**src/rtl/wb_pkg.sv**
```systemverilog
// wb_pkg: shared encodings for the writeback select stage.
// Holds the writeback source codes, the load funct3 codes and the
// datapath-width legality check used at elaboration time.
package wb_pkg;

  // Writeback source select codes
  localparam logic [1:0] WB_ALU = 2'd0;
  localparam logic [1:0] WB_MEM = 2'd1;
  localparam logic [1:0] WB_PC4 = 2'd2;
  localparam logic [1:0] WB_IMM = 2'd3;

  // Load type codes (funct3 of the load instruction)
  localparam logic [2:0] F3_LB  = 3'b000;
  localparam logic [2:0] F3_LH  = 3'b001;
  localparam logic [2:0] F3_LW  = 3'b010;
  localparam logic [2:0] F3_LD  = 3'b011;
  localparam logic [2:0] F3_LBU = 3'b100;
  localparam logic [2:0] F3_LHU = 3'b101;
  localparam logic [2:0] F3_LWU = 3'b110;

  // Only RV32 and RV64 datapaths are supported
  function automatic bit xlen_is_legal(input int xlen);
    return (xlen == 32) || (xlen == 64);
  endfunction

  // Two to four writeback sources are supported
  function automatic bit num_src_is_legal(input int num_src);
    return (num_src >= 2) && (num_src <= 4);
  endfunction

endpackage

```
**src/rtl/wb_select_stage_load_extract.sv**
```systemverilog
// load_extract: combinational sub-word extraction of a raw data-memory word.
// The byte lane comes from the low address bits, aligned down to the access
// size; the selected byte/half/word is then sign- or zero-extended to XLEN.
// On a 32-bit datapath the top lane bit is ignored and LD/LWU/111 act as LW.
module load_extract
  import wb_pkg::*;
#(
  parameter int XLEN = 64
) (
  input  logic [XLEN-1:0] read_data,
  input  logic [2:0]      load_funct3,
  input  logic [2:0]      addr_lsb,
  output logic [XLEN-1:0] load_data
);

  logic [2:0]      lane_s;
  logic [XLEN-1:0] shifted_s;

  // Pick the byte lane, aligned down to the access size
  always_comb begin
    lane_s = 3'd0;
    case (load_funct3)
      F3_LB, F3_LBU: lane_s = addr_lsb;
      F3_LH, F3_LHU: lane_s = {addr_lsb[2:1], 1'b0};
      F3_LW, F3_LWU: lane_s = {addr_lsb[2], 2'b00};
      default:       lane_s = 3'd0;
    endcase
    if (XLEN == 32) begin
      lane_s[2] = 1'b0;
    end else begin
      lane_s[2] = lane_s[2];
    end
  end

  assign shifted_s = read_data >> {lane_s, 3'b000};

  // Extend the selected field to the full datapath width
  always_comb begin
    load_data = shifted_s;
    case (load_funct3)
      F3_LB:   load_data = XLEN'(signed'(shifted_s[7:0]));
      F3_LH:   load_data = XLEN'(signed'(shifted_s[15:0]));
      F3_LW:   load_data = XLEN'(signed'(shifted_s[31:0]));
      F3_LD:   load_data = shifted_s;
      F3_LBU:  load_data = XLEN'(shifted_s[7:0]);
      F3_LHU:  load_data = XLEN'(shifted_s[15:0]);
      F3_LWU:  load_data = XLEN'(shifted_s[31:0]);
      default: load_data = shifted_s;
    endcase
  end

endmodule

```
**src/rtl/wb_select_stage.sv**
```systemverilog
// wb_select_stage: MEM/WB pipeline register with the writeback source mux.
// Selects ALU / load / PC+4 / immediate, registers it with flush > stall >
// capture priority and drives the register-file write port. x0 is never
// written. Optional macro WB_BYPASS_EN adds a registered forwarding port.
module wb_select_stage
  import wb_pkg::*;
#(
  parameter int XLEN    = 64,
  parameter int NUM_SRC = 4,
  parameter int REG_AW  = 5
) (
  input  logic              clk,
  input  logic              rst_n,
  input  logic              in_valid,
  input  logic              stall,
  input  logic              flush,
  input  logic [1:0]        wb_sel,
  input  logic [XLEN-1:0]   alu_result,
  input  logic [XLEN-1:0]   read_data,
  input  logic [XLEN-1:0]   pc_plus4,
  input  logic [XLEN-1:0]   imm,
  input  logic [2:0]        load_funct3,
  input  logic [2:0]        addr_lsb,
  input  logic [REG_AW-1:0] rd_in,
  input  logic              reg_write_in,
`ifdef WB_BYPASS_EN
  output logic              byp_valid,
  output logic [REG_AW-1:0] byp_rd,
  output logic [XLEN-1:0]   byp_data,
`endif
  output logic              wb_valid,
  output logic              reg_write,
  output logic [REG_AW-1:0] rd,
  output logic [XLEN-1:0]   write_data
);

  generate
    if (!xlen_is_legal(XLEN)) begin : g_bad_xlen
      $error("wb_select_stage: XLEN must be 32 or 64");
    end
    if (!num_src_is_legal(NUM_SRC)) begin : g_bad_num_src
      $error("wb_select_stage: NUM_SRC must be 2..4");
    end
  endgenerate

  logic [XLEN-1:0]   load_data_s;
  logic [XLEN-1:0]   sel_data_s;
  logic              wb_valid_d, wb_valid_q;
  logic              reg_write_d, reg_write_q;
  logic [REG_AW-1:0] rd_d, rd_q;
  logic [XLEN-1:0]   write_data_d, write_data_q;

  load_extract #(.XLEN(XLEN)) u_load_extract (
    .read_data   (read_data),
    .load_funct3 (load_funct3),
    .addr_lsb    (addr_lsb),
    .load_data   (load_data_s)
  );

  // Writeback source mux; codes beyond the configured sources fall back to ALU
  always_comb begin
    sel_data_s = alu_result;
    if ({30'd0, wb_sel} >= 32'(NUM_SRC)) begin
      sel_data_s = alu_result;
    end else begin
      case (wb_sel)
        WB_ALU:  sel_data_s = alu_result;
        WB_MEM:  sel_data_s = load_data_s;
        WB_PC4:  sel_data_s = pc_plus4;
        WB_IMM:  sel_data_s = imm;
        default: sel_data_s = alu_result;
      endcase
    end
  end

  // Next state of the stage register: flush empties, stall holds, else capture
  always_comb begin
    wb_valid_d   = wb_valid_q;
    reg_write_d  = reg_write_q;
    rd_d         = rd_q;
    write_data_d = write_data_q;
    if (flush) begin
      wb_valid_d  = 1'b0;
      reg_write_d = 1'b0;
    end else if (stall) begin
      wb_valid_d  = wb_valid_q;
      reg_write_d = reg_write_q;
    end else begin
      wb_valid_d   = in_valid;
      reg_write_d  = in_valid & reg_write_in & (rd_in != {REG_AW{1'b0}});
      rd_d         = rd_in;
      write_data_d = sel_data_s;
    end
  end

  // Stage register with asynchronous clear
  always_ff @(posedge clk or negedge rst_n) begin
    if (!rst_n) begin
      wb_valid_q   <= 1'b0;
      reg_write_q  <= 1'b0;
      rd_q         <= {REG_AW{1'b0}};
      write_data_q <= {XLEN{1'b0}};
    end else begin
      wb_valid_q   <= wb_valid_d;
      reg_write_q  <= reg_write_d;
      rd_q         <= rd_d;
      write_data_q <= write_data_d;
    end
  end

  assign wb_valid   = wb_valid_q;
  assign reg_write  = reg_write_q;
  assign rd         = rd_q;
  assign write_data = write_data_q;

`ifdef WB_BYPASS_EN
  assign byp_valid = reg_write_q & wb_valid_q;
  assign byp_rd    = rd_q;
  assign byp_data  = write_data_q;
`endif

endmodule

```
**config.mk**
```make
export PLATFORM = asap7
export DESIGN_NAME = wb_select_stage
export DESIGN_NICKNAME = d
export VERILOG_FILES = /design/src/rtl/wb_pkg.sv /design/src/rtl/wb_select_stage_load_extract.sv /design/src/rtl/wb_select_stage.sv
export SDC_FILE = /design/constraint.sdc
export NUM_CORES = 1
export LEC_CHECK = 0
export ABC_AREA = 1
export BUFFER_PORTS_ARGS = -buffer_cell BUFx2_ASAP7_75t_R
export CAP_MARGIN = 20
export CORE_MARGIN = 1.2
export CORE_UTILIZATION = 59
export CORNER = TC
export CTS_CLUSTER_SIZE = 8
export DETAILED_ROUTE_END_ITERATION = 8
export PLACE_DENSITY_LB_ADDON = 0.12
export SLEW_MARGIN = 40
export SYNTH_ARGS = -nofsm -noshare
export SYNTH_HDL_FRONTEND = slang
export SYNTH_HIERARCHICAL = 1
export SYNTH_MINIMUM_KEEP_SIZE = 0
export SYNTH_SLANG_ARGS = --single-unit
export TNS_END_PERCENT = 1
```
**constraint.sdc**
```tcl
# times in ps, capacitances in fF
create_clock -name clk -period 850 [get_ports clk]
set_input_delay 42.5 -clock clk [delete_from_list [all_inputs] [get_ports clk]]
set_output_delay 42.5 -clock clk [all_outputs]
set_load 1 [all_outputs]
```
**asap7_excerpts/config.mk**
```make
# Excerpt of asap7/config.mk
# The design's config.mk overrides what is set with ?=.
export DONT_USE_CELLS          = *x1p*_ASAP7* *xp*_ASAP7*
export DONT_USE_CELLS          += SDF* ICG*
export IO_PLACER_H             ?= M4
export IO_PLACER_V             ?= M5
export MIN_ROUTING_LAYER       ?= M2
export MIN_CLK_ROUTING_LAYER   ?= M4
export MAX_ROUTING_LAYER       ?= M7
```
**asap7_excerpts/tech.lef**
```lef
# Excerpt of asap7/lef/asap7_tech_1x_201209.lef
LAYER M2
  TYPE ROUTING ;
  DIRECTION HORIZONTAL ;
  WIDTH 0.018 ;
  PITCH 0.045 0.036 ;
END M2
LAYER M3
  TYPE ROUTING ;
  DIRECTION VERTICAL ;
  PITCH 0.036 ;
  WIDTH 0.018 ;
END M3
LAYER M4
  TYPE ROUTING ;
  DIRECTION HORIZONTAL ;
  PITCH 0.048 ;
  WIDTH 0.024 ;
END M4
LAYER M5
  TYPE ROUTING ;
  DIRECTION VERTICAL ;
  PITCH 0.048 ;
  WIDTH 0.024 ;
END M5
LAYER M6
  TYPE ROUTING ;
  DIRECTION HORIZONTAL ;
  PITCH 0.064 ;
  WIDTH 0.032 ;
END M6
LAYER M7
  TYPE ROUTING ;
  DIRECTION VERTICAL ;
  PITCH 0.064 ;
  WIDTH 0.032 ;
  TYPE ROUTING ;
  DIRECTION VERTICAL ;
END M7
# Excerpt of asap7/lef/asap7sc7p5t_28_R_1x_220121a.lef
SITE asap7sc7p5t
  CLASS CORE ;
  SIZE 0.054 BY 0.270 ;
END asap7sc7p5t
```
**asap7_excerpts/setRC.tcl**
```tcl
# Excerpt of asap7/setRC.tcl
# Resistance in kohm and capacitance in fF, per um of wire. Final timing uses extracted values instead.
set_layer_rc -layer M2 -resistance 4.62311E-02 -capacitance 1.84542E-01
set_layer_rc -layer M3 -resistance 3.63251E-02 -capacitance 1.53955E-01
set_layer_rc -layer M4 -resistance 2.03083E-02 -capacitance 1.89434E-01
set_layer_rc -layer M5 -resistance 1.93005E-02 -capacitance 1.71593E-01
set_layer_rc -layer M6 -resistance 1.18619E-02 -capacitance 1.76146E-01
set_layer_rc -layer M7 -resistance 1.25311E-02 -capacitance 1.47030E-01
set_wire_rc -signal -resistance 3.23151E-02 -capacitance 1.73323E-01
set_wire_rc -clock -resistance 5.13971E-02 -capacitance 1.44549E-01
```
**asap7_excerpts/cells.lib**
```liberty
/* An excerpt, not the whole library; the values are those that the flow read. It holds, for a
   selection of cell families, the type with the most total area after synthesis of run 1. Some
   cells of the worst setup path after synthesis of run 1 are included. Some of that path's arcs
   have their delay table, in full. Further tables are examples, with their first few index points
   only. All files have the units and conditions of the first. Everything else is left out. */
/* asap7/lib/NLDM/asap7sc7p5t_AO_RVT_TT_nldm_211120.lib.gz */
library (asap7sc7p5t_AO_RVT_TT_nldm_211120) {
  delay_model : table_lookup;
  capacitive_load_unit (1,ff);
  leakage_power_unit : "1pW";
  time_unit : "1ps";
  voltage_unit : "1V";
  nom_temperature : 25;
  nom_voltage : 0.7;
  operating_conditions (PVT_0P7V_25C) {
    process : 1;
    temperature : 25;
    voltage : 0.7;
  }
  cell (AOI21x1_ASAP7_75t_R) {
    area : 0.11664;
    leakage_power () {
      value : 126.959;
    }
    pin (Y) {
      direction : output;
      function : "(!A1 * !B) + (!A2 * !B)";
    }
    pin (A1) {
      direction : input;
      capacitance : 1.11252;
    }
    pin (A2) {
      direction : input;
      capacitance : 0.963289;
    }
    pin (B) {
      direction : input;
      capacitance : 1.13437;
    }
  }
}
/* asap7/lib/NLDM/asap7sc7p5t_INVBUF_RVT_TT_nldm_220122.lib.gz */
library (asap7sc7p5t_INVBUF_RVT_TT_nldm_211120) {
  lu_table_template (delay_template_7x7_x1) {
    variable_1 : input_net_transition;
    variable_2 : total_output_net_capacitance;
  }
  cell (BUFx12f_ASAP7_75t_R) {
    area : 0.26244;
    pin (Y) {
      direction : output;
      function : "A";
      timing () {
        related_pin : "A";
        timing_sense : positive_unate;
        timing_type : combinational;
        cell_fall (delay_template_7x7_x1) {
          index_1 ("5, 10, 20, 40, 80, 160, 320");
          index_2 ("5.76, 11.52, 23.04, 46.08, 92.16, 184.32, 368.64");
          values ( \
            "16.2531, 18.6136, 22.5512, 29.5339, 42.7988, 68.9533, 121.104", \
            "18.1214, 20.4883, 24.4453, 31.4325, 44.7167, 70.8636, 122.995", \
            "21.6225, 23.9807, 27.9103, 34.9016, 48.1752, 74.3416, 126.496", \
            "27.5888, 30.0249, 34.0631, 41.1239, 54.4568, 80.5981, 132.747", \
            "35.7581, 38.3931, 42.6129, 49.87, 63.2443, 89.4197, 141.538", \
            "46.9161, 49.8208, 54.4359, 61.9201, 75.4442, 101.596, 153.748", \
            "62.2664, 65.6266, 70.7808, 78.7848, 92.6449, 118.666, 170.649" \
          );
        }
      }
    }
    pin (A) {
      direction : input;
      capacitance : 2.34288;
    }
  }
}
/* asap7/lib/NLDM/asap7sc7p5t_SEQ_RVT_TT_nldm_220123.lib */
library (asap7sc7p5t_SEQ_RVT_TT_nldm_220123) {
  power_lut_template (passive_power_template_7x1) {
    variable_1 : input_transition_time;
  }
  cell (DFFASRHQNx1_ASAP7_75t_R) {
    area : 0.37908;
    leakage_power () {
      value : 288.555;
    }
    pin (QN) {
      direction : output;
      function : "IQN";
    }
    pin (CLK) {
      direction : input;
      capacitance : 0.462899;
      internal_power () {
        when : "(!D * !RESETN * !SETN * !QN)";
        rise_power (passive_power_template_7x1) {
          index_1 ("5, 10");
          values ( \
            "0.267014, 0.264108" \
          );
        }
      }
    }
    pin (D) {
      direction : input;
      capacitance : 0.561679;
    }
    pin (RESETN) {
      direction : input;
      capacitance : 0.73979;
    }
    pin (SETN) {
      direction : input;
      capacitance : 1.07945;
    }
    ff (IQN,IQNN) {
      clear : "!SETN";
      clocked_on : "CLK";
      next_state : "!D";
      preset : "!RESETN";
    }
  }
}
/* asap7/lib/NLDM/asap7sc7p5t_SIMPLE_RVT_TT_nldm_211120.lib.gz */
library (asap7sc7p5t_SIMPLE_RVT_TT_nldm_211120) {
  lu_table_template (delay_template_7x7_x1) {
    variable_1 : input_net_transition;
    variable_2 : total_output_net_capacitance;
  }
  power_lut_template (power_template_7x7_x1) {
    variable_1 : input_transition_time;
    variable_2 : total_output_net_capacitance;
  }
  cell (AND3x1_ASAP7_75t_R) {
    area : 0.08748;
    leakage_power () {
      value : 100.76;
    }
    pin (Y) {
      direction : output;
      function : "(A * B * C)";
    }
    pin (A) {
      direction : input;
      capacitance : 0.589755;
    }
    pin (B) {
      direction : input;
      capacitance : 0.553015;
    }
    pin (C) {
      direction : input;
      capacitance : 0.55229;
    }
  }
  cell (NAND3x1_ASAP7_75t_R) {
    area : 0.16038;
    leakage_power () {
      value : 116.986;
    }
    pin (Y) {
      direction : output;
      function : "(!A) + (!B) + (!C)";
      internal_power () {
        related_pin : "C";
        rise_power (power_template_7x7_x1) {
          index_1 ("5, 10");
          index_2 ("0.72, 1.44, 2.88");
          values ( \
            "0.497539, 0.49749, 0.497031", \
            "0.488128, 0.490475, 0.491423" \
          );
        }
      }
    }
    pin (A) {
      direction : input;
      capacitance : 1.29358;
    }
    pin (B) {
      direction : input;
      capacitance : 1.26033;
    }
    pin (C) {
      direction : input;
      capacitance : 1.208;
    }
  }
  cell (NAND3x2_ASAP7_75t_R) {
    area : 0.2916;
    pin (Y) {
      direction : output;
      function : "(!A) + (!B) + (!C)";
      timing () {
        related_pin : "A";
        timing_sense : negative_unate;
        timing_type : combinational;
        cell_rise (delay_template_7x7_x1) {
          index_1 ("5, 10, 20, 40, 80, 160, 320");
          index_2 ("1.44, 2.88, 5.76, 11.52, 23.04, 46.08, 92.16");
          values ( \
            "10.0111, 13.2101, 19.2395, 30.9823, 53.9194, 99.8116, 191.5", \
            "11.6855, 14.8976, 20.9829, 32.7412, 55.7795, 101.688, 193.45", \
            "15.0663, 18.3944, 24.4955, 36.3726, 59.4762, 105.506, 197.161", \
            "19.9792, 24.3837, 31.6093, 43.3951, 66.7025, 112.613, 204.164", \
            "27.0679, 33.1407, 42.8769, 57.9245, 81.8119, 127.144, 219.245", \
            "37.7032, 45.8685, 59.0778, 79.4407, 110.022, 157.381, 248.88", \
            "54.1809, 64.9756, 82.8188, 109.901, 152.677, 215.081, 310.711" \
          );
        }
      }
    }
    pin (A) {
      direction : input;
      capacitance : 2.64384;
    }
    pin (B) {
      direction : input;
      capacitance : 2.58437;
    }
    pin (C) {
      direction : input;
      capacitance : 2.38467;
    }
  }
  cell (NOR2x1_ASAP7_75t_R) {
    area : 0.08748;
    leakage_power () {
      value : 82.0628;
    }
    pin (Y) {
      direction : output;
      function : "(!A * !B)";
    }
    pin (A) {
      direction : input;
      capacitance : 1.00136;
    }
    pin (B) {
      direction : input;
      capacitance : 1.01718;
    }
  }
  cell (NOR2x2_ASAP7_75t_R) {
    area : 0.1458;
    pin (Y) {
      direction : output;
      function : "(!A * !B)";
      timing () {
        related_pin : "B";
        timing_sense : negative_unate;
        timing_type : combinational;
        cell_fall (delay_template_7x7_x1) {
          index_1 ("5, 10, 20, 40, 80, 160, 320");
          index_2 ("1.44, 2.88, 5.76, 11.52, 23.04, 46.08, 92.16");
          values ( \
            "7.57852, 10.0167, 14.8267, 24.2517, 43.0262, 80.4816, 155.398", \
            "9.17407, 11.6296, 16.5004, 25.9813, 44.7766, 82.1907, 157.094", \
            "11.8038, 14.945, 20.0166, 29.4381, 48.2054, 85.619, 160.568", \
            "15.4181, 19.7415, 26.3428, 36.6075, 55.2911, 92.6431, 167.442", \
            "20.3562, 26.1443, 35.2838, 48.8873, 69.9344, 107.437, 181.927", \
            "27.1927, 35.0518, 47.4939, 66.1956, 94.2054, 136.107, 210.979", \
            "36.7279, 47.3142, 63.9741, 89.743, 127.333, 184.934, 269.099" \
          );
        }
      }
    }
    pin (A) {
      direction : input;
      capacitance : 1.93079;
    }
    pin (B) {
      direction : input;
      capacitance : 2.05083;
    }
  }
}
```
; The excerpt's cells in the synthesized netlist of run 1
[synth_cell_usage]
columns = cell, count, area_um2
row1 = DFFASRHQNx1, 71, 26.915
row2 = NAND3x1, 143, 22.934
row3 = NOR2x1, 193, 16.884
row4 = AOI21x1, 120, 13.997
row5 = AND3x1, 78, 6.823
row6 = NAND3x2, 20, 5.832
row7 = BUFx12f, 3, 0.787
row8 = NOR2x2, 5, 0.729
row9 = types not in the excerpt (21), 608, 50.622
row10 = total, 1241, 145.523

; Worst setup path after synthesis of run 1, arc by arc
; Ideal clock, no wire load.
[synth_launch]
kind = in2reg
port_arrival_ps = 42.5
[synth_arcs]
columns = cell, pins, edges, input_slew_ps, load_fF, cell_delay_ps
row1 = BUFx6f, A->Y, fall->fall, 0.0, 10.43, 19.3
row2 = INVx3, A->Y, fall->rise, 16.5, 3.56, 12.5
row3 = AND2x4, B->Y, rise->rise, 14.7, 5.68, 25.2
row4 = INVx2, A->Y, rise->fall, 17.6, 2.34, 11.0
row5 = BUFx6f, A->Y, fall->fall, 11.9, 9.92, 23.3
row6 = AOI21x1, B->Y, fall->rise, 15.9, 1.11, 15.3
row7 = OAI21x1, A1->Y, rise->fall, 18.5, 2.07, 14.6
row8 = AOI21x1, A1->Y, fall->rise, 21.9, 6.08, 35.4
row9 = NOR2x2, B->Y, rise->fall, 59.4, 2.46, 21.4
row10 = BUFx6f, A->Y, fall->fall, 22.4, 12.31, 28.5
row11 = BUFx12f, A->Y, fall->fall, 18.8, 26.44, 28.5
row12 = NAND3x2, A->Y, fall->rise, 21.7, 1.21, 14.9
row13 = NAND3x1, C->Y, rise->fall, 22.4, 0.95, 12.9
row14 = NAND2x1, A->Y, fall->rise, 18.1, 1.02, 16.3
row15 = NOR2x1, B->Y, rise->fall, 17.6, 0.96, 12.1
row16 = AOI21x1, A2->Y, fall->rise, 12.3, 0.56, 11.6
[synth_capture]
t_arrival_ps = 345.3
required_time_ps = 826.0
setup_slack_ps = 480.7

==> flow_summary.ini, run 1 <==
[status]
status = finished clean

[power_and_ir_drop]
ir_worst_vdd_uv = 930
p_per_area_nw_per_um2 = 2180
leakagePower_nw = 130
power_w = 0.000388

[global_routing]
grt_usage_pct = 14.4
grt_pass1_wl_mm = 6.02
grt_max_degree = 80
globalRoutem3Util_pct = 26.4
busiest_layer = M2
grt_pass1_vias = 11500
grtUsagem2_pct = 33.2
grt_overflow = 0
grt_util_m4_pct = 5.52

[final_layout]
final_cell_mix = 381 x BUFx2, 193 x NOR2x1, 143 x NAND3x1, 130 x INVx1, 120 x AOI21x1
final_nets = 1911
drive_above_1_share_pct = 35.1
diodes = 0
syn_to_final_growth_pct = 22.7
final_area_sq_um = 178
final_common_cell = BUFx2

[timing]
fin_crit_sh_pct = 74.4
final-hold-violation-count = 0
rsz0062_at_grt = no
fin_setup_tns_ps = 0
slew_violations = 0
hold_slack_ps = 8.66
relSlewSlack_pct = 33.7
fmax_ghz = 1.58
tightest_slew_ps = 212
period_needed_ps = 633
setup_viol = 0
skew_ps = 0

[logic_synthesis]
yosysTopAreaCellShare_pct = 18.5
synthTopCellsByArea = DFFASRHQNx1 18%, NAND3x1 16%, NOR2x1 12%
ys_types = 29
syn_area_sq_um = 146
ys_seq_elements = 71
syn-mean-instance-area_sq_um = 0.117
yosysTopAreaCell = DFFASRHQNx1
synthCells = 1241
ys_seq_area_share_pct = 18.5
yosysWarningCount = 33

[route]
wire_per_inst_um = 2.28
first_pass_iters = 4
m4_wirelength_um = 636
antenna_left = 0
wl_mm = 4.01
initialDrtViolationCount = 268
dr_wl_m3_mm = 1.73
viasPerCell = 7.09
vias = 12400
wl_m2_mm = 1.36
drc = 0

[setup_path]
r2r_setup_slack_ps = 720
crit_top_cell = AOI21x1
worstPathCellList = BUFx2, INVx3, AND2x4, INVx2, BUFx3, AOI21x1, OAI21x1, AOI21x1, NOR2x2, BUFx6f, BUFx24, BUFx24, NAND2x1, NAND3x1, NAND2x1, NOR2x1, AOI21x1
reg2regPathDepth = 3
cp.buffers_inverters = 7
endpoint = write_data[20]
criticalPathCategory = input pin to flip-flop
path_max_fanout = 60
crit_family = buffers and inverters
cp-start-kind = input pin
cp.depth = 17
slowest_stage = AND2x4
cp-end-kind = flip-flop
worstPathRequired_ps = 897
r2r_start = write_data[30]
r2r-end = write_data[30]
cp.arrival_ps = 680
crit_start = load_funct3[1]
max_stage_delay_ps = 75

[clock_network]
path_clk_slew_ps = 27
cts_sinks = 71
ctsResizeCount = 0
h-tree-depth = 3
cts_tree = built
clock_latency_ps = 66
numCtsBuffers = 9
cts_setup_buffers = 0
root_buffer = BUFx4
clock_path_buffers = 2

[die]
rows = 57
dieWidth_um = 18.1
dieArea_sq_um = 328
fp.dieH_um = 18.1
io_pins = 346
fp.coreArea_sq_um = 241
start_util_pct = 60.4

[placed_design]
port_buffers = 345
place_congestion = 0.608
dpl-instance-area_sq_um = 171
dp_hpwl_mm = 3.16

[run]
cap_violations = 0

[hold_path]
min_path_type = input pin to flip-flop
==> state kept, by name (all words and copies together) (netlist names) <==
signal and cells:
wb_valid 1, write_data 64, rd 5, reg_write 1
==> synthesized netlist by cell type <==
library cell,number
INVx3,2
NAND3x1,143
DFFASRHQNx1,71
OAI22x1,3
INVx2,5
BUFx12f,3
NAND3x2,20
NAND2x1,112
OA211x2,5
AOI21x1,120
INVx4,1
INVx1,130
AO22x1,1
NAND2x2,5
AND2x4,1
OR3x1,16
TIEHIx1,1
BUFx4f,15
OAI21x1,55
BUFx2,60
BUFx3,10
NOR2x2,5
BUFx6f,13
AND2x2,52
AND3x1,78
NOR2x1,193
OA21x2,48
AO21x1,72
OR2x2,1
==> where the power goes <==
| part | switching [W] | total, W | internal (W) |
|---|---|---|---|
| sequential | 0.00000470 | 0.000109 | 0.000104 |
| clock | 0.0000415 | 0.0000655 | 0.0000240 |
| combinational | 0.000121 | 0.000214 | 0.0000934 |
==> cell type report <==
type,count,area [sq um]
tap,114,3.32
fill,1348,62.5
tie,71,3.11
clock inverter,6,0.554
sequential,71,26.9
inverter,138,6.21
multi-input combinational,930,103
clock buffer,10,0.991
timing repair buffer,415,34.7
==> routing by layer <==
metal	share of wire, %	up-vias
M1	-	4759
M2	34	6399
M3	43	1051
M4	16	235
M5	7.1	0
M6	0	0
M7	0	-
==> worst register-to-register path, stage delays in order (launching register included) <==
cell and delay, ps:
DFFASRHQNx1 60, INVx1 17, NOR2x1 17, AOI21x1 20
==> through the flow <==
stage               utilization (%)  setup WS, ps  std cells
floorplan                         -           481       1311
global placement               70.1           190       1685
detailed placement             70.8           180       1691
CTS                            72.5           257       1742
global route                   74.1           214       1755
finish                         74.1           217       1755
==> timing repair <==
action,in CTS,in global routing
endpoints found under the setup margin,0,0
hold buffers,35,2
hold endpoints to repair,35,9
==> how the worst min path moves through the flow <==
stage                 start         to  slack, ps  cells past startpoint
6_report              flush  reg_write          9                      4
5_1_grt               flush  reg_write          5                      4
4_1_cts        reg_write_in  reg_write        0.8                      3
3_5_place_dp       rd_in[3]      rd[3]         69                      2
3_3_place_gp       wb_valid   wb_valid         68                      2
2_1_floorplan         rst_n      rd[0]         21                      0
==> cell families after synthesis <==
logic type             synth area share, %
buffers and inverters                 10.9
AOI/OAI and AO/OA                     22.5
and+or+nand+nor                       48.0
other                               0.0301
DFF                                   18.5
Note: power is estimated with default switching activity, not from simulation.
==> inputs of run 2 (changes only) <==
ABC_AREA = 0   (was 1)
CORE_UTILIZATION = 54   (was 59)
clock period = 620 ps   (was 850 ps; I/O delays follow)
==> flow_summary.ini, run 2 <==
[status]
status = finished clean

[logic_synthesis]
yosysWarningCount = 33
synthTopCellsByArea = AO211x2 22%, DFFASRHQNx1 19%, AO31x2 10%
synthCells = 1059
ys_seq_area_share_pct = 18.9
synthArstFlopShare_pct = 100
yosysTopAreaCellShare_pct = 22.1
ys_types = 32
ys_top_cells_by_count = 144 x AND2x2, 135 x AO211x2, 130 x AO21x1
syn-mean-instance-area_sq_um = 0.135
yosysTopAreaCell = AO211x2
ys_seq_elements = 71
ys.flop_type = DFFASRHQNx1
syn_area_sq_um = 142
synthMostInstantiatedCell = AND2x2

[route]
antenna_left = 0
first_pass_iters = 4
wl_mm = 4.16
wire_per_inst_um = 2.71
viasPerCell = 7.84
initialDrtViolationCount = 324
drc = 0
vias = 12000

[run]
cap_violations = 0

[clock_network]
clock_latency_ps = 66
cts_setup_buffers = 0
numCtsBuffers = 9
cts_sinks = 71
ctsResizeCount = 0
h-tree-depth = 3
cts-hold-fix-buffers = 13
clock_path_buffers = 2
root_buffer = BUFx4
path_clk_slew_ps = 27
cts_tree = built

[setup_path]
cp-end-kind = flip-flop
worstPathCellList = BUFx2, NOR2x2, NAND2x1, BUFx3, AND3x1, OA21x2, OA21x2, AO211x2, AO211x2, AO31x2
max_stage_delay_ps = 85
criticalPathCategory = input pin to flip-flop
slowest_stage = OA21x2
crit_family = compound AO/OA/AOI/OAI gates
path_max_fanout = 48
worstPathRequired_ps = 666
cp-start-kind = input pin
cp.buffers_inverters = 2
cp.arrival_ps = 525

[timing]
final-hold-violation-count = 0
fin_crit_sh_pct = 77.2
relSlewSlack_pct = 42.0
tightest_slew_ps = 186
slew_violations = 0
rsz0062_at_grt = no
setup_viol = 0
fin_setup_tns_ps = 0
fmax_ghz = 2.09
period_needed_ps = 479
skew_ps = 0

[final_layout]
final_nets = 1688
final_common_cell = BUFx2
final_cell_mix = 368 x BUFx2, 144 x AND2x2, 135 x AO211x2, 130 x AO21x1, 80 x AND3x1
final_area_sq_um = 171
drive_above_1_share_pct = 57.0
seqCellArea_sq_um = 26.9
multiInputGateArea_sq_um = 101
diodes = 0
n_fill_cell = 1406
largest_reg_flops = 64
syn_to_final_growth_pct = 20.0
final_core_util_pct = 66.3

[global_routing]
grt_pass1_vias = 11000
grt_overflow = 0
grt_pass1_wl_mm = 6.02
grt_usage_pct = 13.7
grt_max_degree = 85

[placed_design]
dp_hpwl_mm = 3.18
place_congestion = 0.644
port_buffers = 345
dpl-instance-area_sq_um = 167

[hold_path]
min_path_type = input pin to flip-flop

[die]
io_pins = 346
dieWidth_um = 18.6
fp.coreArea_sq_um = 258
start_util_pct = 55.2
dieArea_sq_um = 348
fp.dieH_um = 18.6
rows = 59

[power_and_ir_drop]
leakagePower_nw = 121
ir_worst_vdd_uv = 1550
p_per_area_nw_per_um2 = 3010
[run 2: cell types whose count changed in the layout (fill, tap and decap cells not counted), sizes merged, moves of 55 or more]
cell   previous run  this run
AND2             53       144
AO211             0       135
INV             144        87
OAI21            55         0
AO31              0        64
AO21             72       130
NAND3           163         0
NOR2            198        71
AOI21           120         0
NAND2           117         6
[run 2: power breakdown]
part	switching (W)	internal, W	leakage [nW]	total [W]
logic	0.000128	0.000147	107	0.000275
clock network	0.0000570	0.0000330	1.81	0.0000900
registers	0.0000156	0.000134	12.1	0.000150
[run 2: cell families (layout without fill, tap and decap cells)]
group | count (synthesis) | count (layout) | share of synthesized area, %
AO/OA/AOI/OAI | 400 | 400 | 46.4
AND/OR/NAND/NOR | 386 | 386 | 24.3
flip-flops | 71 | 71 | 18.9
other | 1 | 71 | 0.0307
buffers and inverters | 201 | 490 | 10.3
[run 2: final cells by class]
cell class,count,share of cell area (%)
Tie cell,71,1.82
Timing Repair Buffer,393,18.5
Multi-Input combinational cell,786,58.9
Tap cell,118,2.01
Sequential cell,71,15.7
Clock buffer,10,0.580
Clock inverter,6,0.324
Inverter,81,2.12
[run 2: worst register-to-register path: stages, from the launching register on]
cell         delay (ps)
DFFASRHQNx1          59
INVx1                14
AND2x2               20
OA21x2               20
BUFx2                17
[run 2: metrics by stage]
step / worst slack (ps) / power, W / hold slack, ps / std cells
after floorplan: 271 / 0.000346 / 9.84 / 1129
after global placement: 94.4 / 0.000417 / 57.0 / 1485
after detailed placement: 89.8 / 0.000423 / 57.2 / 1493
after CTS: 159 / 0.000512 / 1.05 / 1522
after global routing: 138 / 0.000533 / 0.205 / 1536
final: 141 / 0.000515 / 3.56 / 1536
[run 2: layer usage]
metal | vias to the layer above | wire length, um | track usage (%)
M1 | 4489 | - | -
M2 | 6239 | 1460 | 32.1
M3 | 1072 | 1800 | 25.0
M4 | 236 | 584 | 4.48
M5 | 0 | 310 | 6.00
M6 | 0 | 0 | 0
M7 | - | 0 | 0
[run 2: final timing paths]
check	startpoint	to	slack, ps	depth (start not counted)
max in group asynchronous	rst_n	write_data[53]	460	4
hold reg to reg	write_data[8]	write_data[8]	71	2
hold / removal	alu_result[56]	write_data[56]	4	3
setup / recovery	load_funct3[1]	write_data[28]	141	10
min in group asynchronous	rst_n	write_data[20]	13	3
setup reg to reg	reg_write	reg_write	477	4
